## src/rtl/rx_deser_frame.sv

```systemverilog
// rx_deser_frame
// Serial-to-parallel deserializer for the UART receive path. It sits between
// the bit-timing logic and the receive FIFO or host. Each frame is announced
// by frame_start. It collects 1..MAX_WIDTH data bits on bit_en strobes, either
// LSB- or MSB-first. It can also check a parity bit. The finished word is
// presented on a valid/ready register with overrun detection.
//
// Optional feature macro: RX_DESER_PARITY_EN
//   defined   -> parity bit state and parity check are built in
//   undefined -> no parity state; parity_en/parity_odd are ignored and
//                parity_err is tied 0
//
// Ports:
//   clk, rst      clock and synchronous active-high reset
//   frame_start   one-cycle pulse starting a frame; latches configuration
//   bit_en        sample strobe; serial_in is valid in this cycle
//   serial_in     sampled serial bit
//   data_len      data bits per frame (0 or >MAX_WIDTH means MAX_WIDTH)
//   msb_first     0 = first bit is LSB, 1 = first bit is MSB
//   parity_en     one parity bit follows the data
//   parity_odd    1 = odd parity, 0 = even parity
//   p_data        assembled word, right-justified, unused upper bits 0
//   p_valid       p_data holds an unconsumed word
//   p_ready       consumer accepts the word when p_valid && p_ready
//   parity_err    parity result for the word on p_data
//   busy          a frame is being received
//   overrun       one-cycle pulse: a completed word was dropped
module rx_deser_frame #(
  parameter int MAX_WIDTH = 8,
  parameter int LEN_W     = $clog2(MAX_WIDTH + 1)
) (
  input  logic                 clk,
  input  logic                 rst,
  input  logic                 frame_start,
  input  logic                 bit_en,
  input  logic                 serial_in,
  input  logic [LEN_W-1:0]     data_len,
  input  logic                 msb_first,
  input  logic                 parity_en,
  input  logic                 parity_odd,
  output logic [MAX_WIDTH-1:0] p_data,
  output logic                 p_valid,
  input  logic                 p_ready,
  output logic                 parity_err,
  output logic                 busy,
  output logic                 overrun
);

`ifdef RX_DESER_PARITY_EN
  typedef enum logic [1:0] {ST_IDLE, ST_SHIFT, ST_PARITY} state_t;
`else
  typedef enum logic {ST_IDLE, ST_SHIFT} state_t;
`endif

  state_t               state_q, state_d;
  logic [MAX_WIDTH-1:0] shift_q, shift_d;
  logic [LEN_W-1:0]     cnt_q, cnt_d;
  logic [LEN_W-1:0]     len_q, len_d;
  logic                 msb_q, msb_d;
`ifdef RX_DESER_PARITY_EN
  logic                 par_en_q, par_en_d;
  logic                 par_odd_q, par_odd_d;
`else
  logic                 unused_parity_cfg;
`endif

  logic [MAX_WIDTH-1:0] p_data_q, p_data_d;
  logic                 p_valid_q, p_valid_d;
  logic                 perr_q, perr_d;
  logic                 overrun_q, overrun_d;

  logic [LEN_W-1:0]     len_clamped;
  logic [LEN_W-1:0]     bit_idx;
  logic                 last_bit;
  logic                 complete;
  logic                 start;
  logic                 accept;
  logic [MAX_WIDTH-1:0] word;
  logic                 word_perr;

`ifndef RX_DESER_PARITY_EN
  assign unused_parity_cfg = parity_en ^ parity_odd;
`endif

  // Out-of-range lengths collapse to the full width.
  assign len_clamped = (data_len == '0 || data_len > LEN_W'(MAX_WIDTH))
                       ? LEN_W'(MAX_WIDTH) : data_len;

  // Bits are written straight into their final position, so no shift or
  // bit reversal is needed when the word completes.
  assign bit_idx  = msb_q ? (len_q - cnt_q - LEN_W'(1)) : cnt_q;
  assign last_bit = (cnt_q == len_q - LEN_W'(1));
  assign accept   = p_valid_q && p_ready;

  // Frame FSM: bit collection, completion detection and restart.
  always_comb begin
    state_d   = state_q;
    shift_d   = shift_q;
    cnt_d     = cnt_q;
    len_d     = len_q;
    msb_d     = msb_q;
`ifdef RX_DESER_PARITY_EN
    par_en_d  = par_en_q;
    par_odd_d = par_odd_q;
`endif
    complete  = 1'b0;
    start     = 1'b0;
    word      = shift_q;
    word_perr = 1'b0;

    case (state_q)
      ST_IDLE: begin
        if (frame_start) start = 1'b1;
      end
      ST_SHIFT: begin
        if (bit_en) begin
          for (int i = 0; i < MAX_WIDTH; i++) begin
            if (LEN_W'(i) == bit_idx) shift_d[i] = serial_in;
          end
          cnt_d = cnt_q + LEN_W'(1);
          if (last_bit) begin
`ifdef RX_DESER_PARITY_EN
            if (par_en_q) state_d = ST_PARITY;
            else
`endif
            begin
              complete = 1'b1;
              word     = shift_d;
              state_d  = ST_IDLE;
              cnt_d    = '0;
            end
          end
        end
        if (frame_start) start = 1'b1;
      end
`ifdef RX_DESER_PARITY_EN
      ST_PARITY: begin
        if (bit_en) begin
          // Data bits above len are 0, so the full-word XOR covers only
          // the received data bits.
          complete  = 1'b1;
          word      = shift_q;
          word_perr = serial_in ^ (^shift_q) ^ par_odd_q;
          state_d   = ST_IDLE;
          cnt_d     = '0;
        end
        if (frame_start) start = 1'b1;
      end
`endif
      default: state_d = ST_IDLE;
    endcase

    // A frame_start discards the partial frame and any bit stored this
    // cycle. A word completing on the same edge has already been captured
    // in 'word' above.
    if (start) begin
      state_d   = ST_SHIFT;
      shift_d   = '0;
      cnt_d     = '0;
      len_d     = len_clamped;
      msb_d     = msb_first;
`ifdef RX_DESER_PARITY_EN
      par_en_d  = parity_en;
      par_odd_d = parity_odd;
`endif
    end
  end

  // Output register: load on completion if the slot is free or is being
  // emptied on this edge; otherwise drop the new word and flag overrun.
  always_comb begin
    p_data_d  = p_data_q;
    p_valid_d = p_valid_q;
    perr_d    = perr_q;
    overrun_d = 1'b0;
    if (complete) begin
      if (!p_valid_q || accept) begin
        p_data_d  = word;
        perr_d    = word_perr;
        p_valid_d = 1'b1;
      end else begin
        overrun_d = 1'b1;
      end
    end else if (accept) begin
      p_valid_d = 1'b0;
    end
  end

  always_ff @(posedge clk) begin
    if (rst) begin
      state_q   <= ST_IDLE;
      shift_q   <= '0;
      cnt_q     <= '0;
      len_q     <= '0;
      msb_q     <= 1'b0;
`ifdef RX_DESER_PARITY_EN
      par_en_q  <= 1'b0;
      par_odd_q <= 1'b0;
`endif
      p_data_q  <= '0;
      p_valid_q <= 1'b0;
      perr_q    <= 1'b0;
      overrun_q <= 1'b0;
    end else begin
      state_q   <= state_d;
      shift_q   <= shift_d;
      cnt_q     <= cnt_d;
      len_q     <= len_d;
      msb_q     <= msb_d;
`ifdef RX_DESER_PARITY_EN
      par_en_q  <= par_en_d;
      par_odd_q <= par_odd_d;
`endif
      p_data_q  <= p_data_d;
      p_valid_q <= p_valid_d;
      perr_q    <= perr_d;
      overrun_q <= overrun_d;
    end
  end

  assign p_data     = p_data_q;
  assign p_valid    = p_valid_q;
  assign parity_err = perr_q;
  assign overrun    = overrun_q;
  assign busy       = (state_q != ST_IDLE);

endmodule

```

## config.mk

```make
export PLATFORM = ihp-sg13g2
export DESIGN_NAME = rx_deser_frame
export DESIGN_NICKNAME = d
export VERILOG_FILES = /design/src/rtl/rx_deser_frame.sv
export SDC_FILE = /design/constraint.sdc
export NUM_CORES = 1
export LEC_CHECK = 0
export BUFFER_PORTS_ARGS = -buffer_cell sg13g2_buf_2
export CAP_MARGIN = 30
export CORE_ASPECT_RATIO = 0.9
export CORE_MARGIN = 25
export CORE_UTILIZATION = 55
export DETAILED_ROUTE_END_ITERATION = 12
export PLACE_DENSITY = 0.77
export REMOVE_ABC_BUFFERS = 1
export SYNTH_ARGS = -nofsm -noshare
export SYNTH_HDL_FRONTEND = slang
export SYNTH_SLANG_ARGS = --single-unit
```

## constraint.sdc

```tcl
create_clock -name clk -period 3.3 [get_ports clk]
set_clock_uncertainty 0.1 [all_clocks]
set_input_delay 0.165 -clock clk [delete_from_list [all_inputs] [get_ports clk]]
set_output_delay 0.165 -clock clk [all_outputs]
set_load 0.05 [all_outputs]
```

==> results.md, run 1 <==
* CTS sink count at 28
* RD Place Congestion at 0.516
* Placed cell count at 294
* WP data required at 3.25 ns
* CP arrival at 2.08 ns
* Most area-consuming cells after synthesis: dfrbpq_1, mux2_1, a221oi_1, nor2_1, a21oi_1
* Largest net degree at the start of global routing at 9
* Setup WS pre-CTS at 1.17 ns
* Slew Viols, Final at 0
* RSZ-0062 raised after global routing: no
* Max-fanout violation count at 0
* Synth top cells by count: dfrbpq_1, nor2_1, a21oi_1, and2_1, inv_1
* Vias in the first global route at 1835
* YS warnings at 1
* Status: completed
* Hold Path Class: in -> reg
* Total GRT Usage at 0.0537
* # Max-Cap Violations at 0
* Count leader, synth: dfrbpq_1
* Mapped Cells at 246
* Comb pwr share at 0.084
* Yosys top cell area share at 0.381
* Via count at 1707
* WL per Instance at 20.5 microns
* Initial detailed-routing violation count at 81
* Core Box Area at 6070 sq um
* Routed WL at 6130 microns
* Global-route wire length before repair at 10600 microns
* Num CTS Buffers at 5
* FP Rows at 19
* Root buffer cell: buf_4
* Seq pwr share at 0.725
* Number of setup buffers added after CTS at 0
* CTS tree: built
* Ant. Diodes at 0
* Vias per inst at 5.71
* Top FF cell, synth: dfrbpq_1
* Syn_area_per_cell at 14.6 sq um
* Int Power at 0.000538 W
* Final setup margin at 1.17 ns
* Final Cycle Share at 0.645
* Total congestion overflow at 0
* Post-CTS Hold Fix Bufs at 0
* Slew @ Worst Pin at 0.402 ns
* Clock power share at 0.192
* Die area at 17100 sq um
* Max Buffers Root-to-Sink at 2
* DR pass1 iterations at 4
* Initial antenna violation count at 0
* Register area share after synthesis at 0.381
* Clock transition at path regs at 0.05 ns
* Synth Cell Area at 3600 sq um
* Hold WS at 0.0466 ns
* Die X at 135 microns
* Fin Setup TNS at 0 ns
* Fraction of layout cells with a size suffix above 1 at 0.100
* Crit Path Category: reg -> reg
* Worst VDD drop at 0.00138 V
* Net switching power at 0.000105 W
* Final setup violation count at 0
* H-tree Lvls at 2
* Ports at 25
* Library cells used by synthesis at 32
* Die height at 127 microns
* Final cell count without fillers at 299
* HPWL Detailed at 5030 microns
* CP Capture Type: register
* Final hold vios at 0
* # port buffers at 21
* Flop and latch count out of synthesis at 28
* Slew headroom at 0.840
* DRC viols at 0
* Worst skew pair latency at 0.19 ns
* Fmax at 469 MHz
* Sw Share at 0.163
* Pwr Density at 163 nW/um^2
* Starting Density at 0.593
* TAP cells at 0
* Routed Antenna Nets at 0
* Minimum clock period at 2.13 ns
* Area added between synthesis and finish at 9.83%
* Worst-path fanout max at 8
* Net count, final at 314
* Crit path launch type: register
* P_leak at 145 nW
* Post-synth top area cell: dfrbpq_1
* Cts repair resizes at 0
## metal layers
metal,vias up,global-route usage,wire length (microns)
Metal4,0,0,121
Metal3,24,0.0935,3010
Metal1,947,-,-
Metal2,736,0.124,3000
Metal5,-,0,0
## area by class of cell
| type | count | area (sq um) |
|---|---|---|
| Fill cell | 330 | 2120 |
| Inverter | 18 | 99.8 |
| Timing Repair Buffer | 37 | 307 |
| Multi-Input combinational cell | 182 | 1890 |
| Sequential cell | 28 | 1370 |
| Tie cell | 29 | 210 |
| Clock buffer | 5 | 72.6 |
## per-stage QoR
stage / utilization / power [W] / area (sq um)
2_1_floorplan: - / 0.000506 / 3570
3_3_place_gp: 0.639 / 0.000524 / 3880
3_5_place_dp: 0.639 / 0.000525 / 3880
4_1_cts: 0.651 / 0.000647 / 3950
5_1_grt: 0.651 / 0.000666 / 3950
6_report: 0.651 / 0.000643 / 3950
## path summary, 6_finish.rpt
| kind | startpoint | end | slack, ns | cells after the start |
|---|---|---|---|---|
| worst max register to register | len_q[0] | p_data[7] | 1.17 | 9 |
| worst min register to register | p_data[2] | p_data[2] | 0.21 | 2 |
| worst max-delay path | len_q[0] | p_data[7] | 1.17 | 9 |
| worst min-delay path | msb_first | msb_q | 0.05 | 3 |
## cells by family (layout without fill, tap and decap cells)
| family | Yosys count | in the layout | share of synthesized area |
|---|---|---|---|
| AO/OA/AOI/OAI | 55 | 55 | 0.167 |
| other | 2 | 29 | 0.00403 |
| XOR/XNOR | 6 | 6 | 0.0242 |
| AND/OR/NAND/NOR | 109 | 109 | 0.273 |
| buffers and inverters | 34 | 60 | 0.0893 |
| flip-flops | 28 | 28 | 0.381 |
| multiplexers | 12 | 12 | 0.0605 |
## flip-flops by register name, indices dropped and copies added, names as in the netlist
signal   count
p_valid      1
overrun      1
shift_q      8
p_data       8
msb_q        1
cnt_q        4
len_q        4
busy         1
## worst max-delay path, stage by stage (launching register included)
cell and delay (ns):
dfrbpq_1 0.22, buf_1 0.18, nand3b_1 0.27, and2_1 0.14
a221oi_1 0.25, a21o_1 0.17, a221oi_1 0.17, buf_1 0.19
nand3b_1 0.13, a221oi_1 0.17
## power by group through the flow
stage	Combinational [W]	Sequential (W)	Clock, W
global placement	0.0000518	0.000472	0
detailed placement	0.0000529	0.000472	0
floorplan	0.0000313	0.000475	0
finish	0.0000539	0.000466	0.000123
CTS	0.0000531	0.000466	0.000128
global route	0.0000608	0.000466	0.000139
## placed cells by master, fill, tap and decap left out, types with 2 or more instances in the layout
cell type,n
dfrbpq_1,28
and3_1,3
nor4_1,2
and2_1,17
nor2b_1,7
tiehi,28
a221oi_1,14
nor2_1,24
nand3b_1,6
a21oi_1,18
buf_2,21
nand3_1,3
xnor2_1,6
inv_1,17
nand2_1,15
o21ai_1,14
buf_1,16
nand2b_1,12
mux2_1,12
nand4_1,3
buf_4,5
or2_1,5
a21o_1,6
or3_1,3
a22oi_1,3
nor3_1,6
No activity file was read; power rests on OpenSTA's default activity.
==> run 2, diff against run 1 <==
Clock period 3.3 ns to 2.13 ns, I/O delays scaled along.
==> run 2 against run 1 <==
  * Clock power rose by 57%
  * Die area unchanged
  * Final cell count is 1.7% higher
  * Count of clock-buffer cells in the layout unchanged
  * Critical path depth stayed put
  * Power rose by 56%
  * Flip-flop and latch count is the same
  * Setup slack lost 0.98 ns
  * Highest routed layer unchanged
==> results.md, run 2 (synthesized netlist as in run 1, its figures left out) <==
* Crit path launch type: register
* Total GRT Usage at 0.0538
* # port buffers at 21
* Num CTS Buffers at 5
* Worst VDD drop at 0.00370 V
* Metal4 WL at 186 microns
* Initial detailed-routing violation count at 91
* WL per Instance at 21.0 microns
* Slew headroom at 0.766
* DRC viols at 0
* Max Buffers Root-to-Sink at 2
* Clock transition at path regs at 0.05 ns
* Routed Antenna Nets at 0
* Final Cycle Share at 0.909
* Metal2 wire length at 3200 microns
* Global-route wire length before repair at 10600 microns
* Slew @ Worst Pin at 0.586 ns
* Slew Viols, Final at 0
* Reg2Reg Depth at 9
* CTS sink count at 28
* Final hold vios at 0
* Total congestion overflow at 0
* Max stage delay cell, worst path: a221oi_1
* Crit Path Category: reg -> reg
* Die height at 127 microns
* Root buffer cell: buf_4
* # Max-Cap Violations at 0
* Initial antenna violation count at 0
* Worst skew pair latency at 0.19 ns
* Status: completed
* Crit path depth at 9
* R2r endpoint: p_data[4]
* CTS tree: built
* Busiest layer in global routing: Metal2
* CP Capture Type: register
* R2R setup slack at 0.19 ns
* Final setup violation count at 0
* Minimum clock period at 1.94 ns
* Critical hold path startpoint: data_len[1]
* FP Rows at 19
* Metal3 Routed Length at 3010 microns
* Die X at 135 microns
* Pwr Density at 250 nW/um^2
* CP top delay family: compound AO/OA/AOI/OAI gates
* Starting Density at 0.593
* Vias per inst at 5.78
* Placed cell count at 297
* H-tree Lvls at 2
* Max-fanout violation count at 0
* Area added between synthesis and finish at 11.3%
* Metal4 GRT Util at 0.00162
* Fraction of layout cells with a size suffix above 1 at 0.0987
* Final cell count without fillers at 304
* Max stage delay on crit path at 0.49 ns
* DR pass1 iterations at 4
* Core Box Area at 6070 sq um
* Fmax at 516 MHz
* Grt Metal2 use at 0.126
* Ports at 25
* TAP cells at 0
* GR Util Metal3 at 0.0909
* P_leak at 142 nW
* Die area at 17100 sq um
* RD Place Congestion at 0.516
* Worst R2R Start: len_q[0]
* Via count at 1757
* Worst-path fanout max at 8
* CP arrival at 1.90 ns
* Fin Setup TNS at 0 ns
* Hold Path Class: in -> reg
* Hold path depth at 3
* WP data required at 2.10 ns
* WP buf/inv at 2
* Largest net degree at the start of global routing at 9
* WHS Endpoint: len_q[1]
* Ant. Diodes at 0
* Net count, final at 319
* Routed WL at 6400 microns
* Vias in the first global route at 1809
* Crit path cell chain: buf_1 > nand2b_1 > nand2_1 > a221oi_1 > a21o_1 > a221oi_1 > buf_1 > o21ai_1 > a21oi_1
* RSZ-0062 raised after global routing: no
* HPWL Detailed at 4890 microns
* Commonest non-fill, non-tap cells in the layout: dfrbpq_1, tiehi, nor2_1
==> run 2: metrics by stage <==
step	hold WS (ns)	worst slack, ns	area, sq um	power (W)	utilization
after floorplan	0.0592	0.358	3570	0.000784	-
after global placement	0.176	0.259	3900	0.000813	0.643
after detailed placement	0.185	0.248	3900	0.000814	0.643
after CTS	0.00406	0.232	4010	0.00101	0.660
after global routing	0.0103	0.0636	4010	0.00104	0.660
final	0.00939	0.193	4010	0.00100	0.660
==> run 2: per-layer routing <==
layer,part of all wire,vias to the layer above
Metal1,-,956
Metal2,0.50,767
Metal3,0.47,34
Metal4,0.029,0
Metal5,0,-
==> run 2: worst min-delay path, delay by kind of cell <==
kind                   cells  cell delay (ns)
AOI/OAI and AO/OA          1             0.05
and+or+nand+nor            1             0.04
buffers and inverters      1             0.06
==> run 2: what timing repair did <==
item	CTS	global route
endpoints found under the hold margin	2	0
setup buffers	0	0
hold buffers	2	0
gates resized for setup	0	0
endpoints found under the setup margin	0	0
==> run 2: worst max path at each step <==
stage / start / endpoint / slack, ns
final: len_q[0] / p_data[4] / 0.19
after global routing: len_q[0] / p_data[3] / 0.06
after CTS: len_q[0] / p_data[4] / 0.23
after detailed placement: len_q[0] / p_data[6] / 0.25
after global placement: len_q[0] / p_data[4] / 0.26
after floorplan: len_q[0] / p_data[5] / 0.36
==> run 2: power breakdown <==
part	switching (W)	internal, W
sequential	0.00000600	0.000716
clock	0.000106	0.0000870
combinational	0.0000529	0.0000328
==> run 2: cell type report <==
cell class,instances,area (sq um)
repair buffers,42,361
flip-flops and latches,28,1370
fillers,332,2060
multi-input cells,182,1890
clock buffers,5,72.6
inverters,18,99.8
tie cells,29,210
==> run 3, diff against run 2 <==
Settings changed: CORE_MARGIN 25 to 20.
Clock period 2.13 ns to 1.85 ns, I/O delays scaled along.
==> run 3 against run 2 <==
  * Maximum frequency rose by 15%
  * Clock power increased by 16%
  * Sequential share of layout area decreased by 1.2 points
  * Hold slack improved by 0.015 ns
  * Register-to-register slack worse by 0.03 ns
  * Final cell count rose by 4.3%
  * Power grew 16%
  * Core utilization increased by 2.1 points
  * Wire length grew 1.6%
  * Setup slack worse by 0.035 ns
==> results.md, run 3 (synthesized netlist as in run 1, its figures left out) <==
* Design area at 4160 sq um
* Area added between synthesis and finish at 15.6%
* TAP cells at 0
* # port buffers at 21
* P_leak at 139 nW
* Commonest non-fill, non-tap cells in the layout: tiehi, dfrbpq_1, buf_2
* Core Box Area at 6100 sq um
* Max stage delay cell, worst path: dfrbpq_1
* Max stage delay on crit path at 0.25 ns
* Max Buffers Root-to-Sink at 2
* Final setup violation count at 0
* Metal2 wire length at 3290 microns
* Num CTS Buffers at 5
* Routed Antenna Nets at 0
* Ports at 25
* Via count at 1823
* Crit path cell chain: nand3b_1 > buf_4 > buf_1 > nand2_1 > nand2_1 > a221oi_1 > o21ai_1 > buf_2 > buf_1 > a21o_1 > a221oi_1
* DR pass1 iterations at 4
* Worst VDD drop at 0.00658 V
* Net count, final at 332
* Fraction of layout cells with a size suffix above 1 at 0.123
* Metal3 Routed Length at 3080 microns
* Final Cycle Share at 0.914
* FP Rows at 19
* Die height at 117 microns
* Finished Core Util at 0.682
* CP top delay family: compound AO/OA/AOI/OAI gates
* Ant. Diodes at 0
* Slew headroom at 0.867
* Clock transition at path regs at 0.05 ns
* Final hold vios at 0
* Crit Path Category: reg -> reg
* Vias in the first global route at 1876
* WP data required at 1.79 ns
* Root buffer cell: buf_4
* Fin Setup TNS at 0 ns
* CP arrival at 1.63 ns
* Status: completed
* H-tree Lvls at 2
* Initial antenna violation count at 0
* CP Capture Type: register
* Initial detailed-routing violation count at 72
* Fmax at 591 MHz
* Die area at 14600 sq um
* Post-DP Area at 3940 sq um
* RSZ-0062 raised after global routing: no
* Hold Path Class: in -> reg
* Slew @ Worst Pin at 0.332 ns
* CTS sink count at 28
* Worst skew pair latency at 0.20 ns
* CTS tree: built
* RD Place Congestion at 0.527
* Die X at 125 microns
* Worst-path fanout max at 7
* Total GRT Usage at 0.0629
* Commonest non-fill, non-tap cell in the layout: tiehi
* Minimum clock period at 1.69 ns
* Global-route wire length before repair at 10800 microns
* Slew Viols, Final at 0
* Pwr Density at 280 nW/um^2
* Starting Density at 0.590
* WP buf/inv at 4
* Routed WL at 6500 microns
* DRC viols at 0
* HPWL Detailed at 4900 microns
* Vias per inst at 5.75
* # Max-Cap Violations at 0
* WL per Instance at 20.5 microns
* Total congestion overflow at 0
* Max-fanout violation count at 0
* Crit path launch type: register
* Metal4 WL at 136 microns
* Largest net degree at the start of global routing at 9
## run 3: cell types whose count changed in the layout (fill, tap and decap cells not counted), sizes merged
| cell | previous run | this run |
|---|---|---|
| dlygate4sd3 | 2 | 4 |
| buf | 45 | 56 |
## run 3: cell type report
class | instances | area, sq um
Fill cell | 313 | 1940
Multi-Input combinational cell | 182 | 1900
Sequential cell | 28 | 1370
Timing Repair Buffer | 55 | 504
Tie cell | 29 | 210
Inverter | 18 | 99.8
Clock buffer | 5 | 72.6
## run 3: path summary, 6_finish.rpt
path,slack [ns],cells after the start,startpoint,endpoint
worst min-delay path,0.02,3,frame_start,msb_q
worst max register to register,0.16,11,len_q[0],p_data[3]
worst min register to register,0.21,2,p_data[1],p_data[1]
worst max-delay path,0.16,11,len_q[0],p_data[3]
## run 3: routing by layer
metal / vias up / track usage / share of wire
Metal1: 980 / - / -
Metal2: 804 / 0.154 / 0.51
Metal3: 39 / 0.104 / 0.47
Metal4: 0 / 0 / 0.021
Metal5: - / 0 / 0
## run 3: worst register-to-register path, stage by stage (launching register included)
cell      delay, ns
dfrbpq_1       0.25
nand3b_1       0.11
buf_4          0.10
buf_1          0.08
nand2_1        0.06
nand2_1        0.08
a221oi_1       0.17
o21ai_1        0.12
buf_2          0.10
buf_1          0.08
a21o_1         0.12
a221oi_1       0.15
## run 3: metrics by stage
step | setup slack, ns | std cells | power (W) | hold WS, ns
after detailed placement | 0.0215 | 302 | 0.000938 | 0.174
after global placement | 0.0574 | 302 | 0.000936 | 0.163
after CTS | 0.0404 | 312 | 0.00116 | 0.0172
after global routing | 0.00913 | 317 | 0.00120 | 0.0257
final | 0.159 | 317 | 0.00116 | 0.0247
after floorplan | 0.0778 | 257 | 0.000903 | 0.0452
## run 3: what timing repair did
| item | in CTS | in global routing |
|---|---|---|
| endpoints found under the setup margin | 2 | 11 |
| endpoints found under the hold margin | 4 | 0 |
| pin swaps | 1 | 3 |
| hold buffers | 4 | 0 |
| resized for setup | 0 | 5 |
| setup buffers | 1 | 5 |
| gates cloned | 0 | 0 |
## run 3: report_power, final
| part | switching, W | internal, W | total [W] |
|---|---|---|---|
| clock | 0.000124 | 0.000100 | 0.000224 |
| combinational | 0.0000631 | 0.0000440 | 0.000107 |
| sequential | 0.00000704 | 0.000825 | 0.000832 |
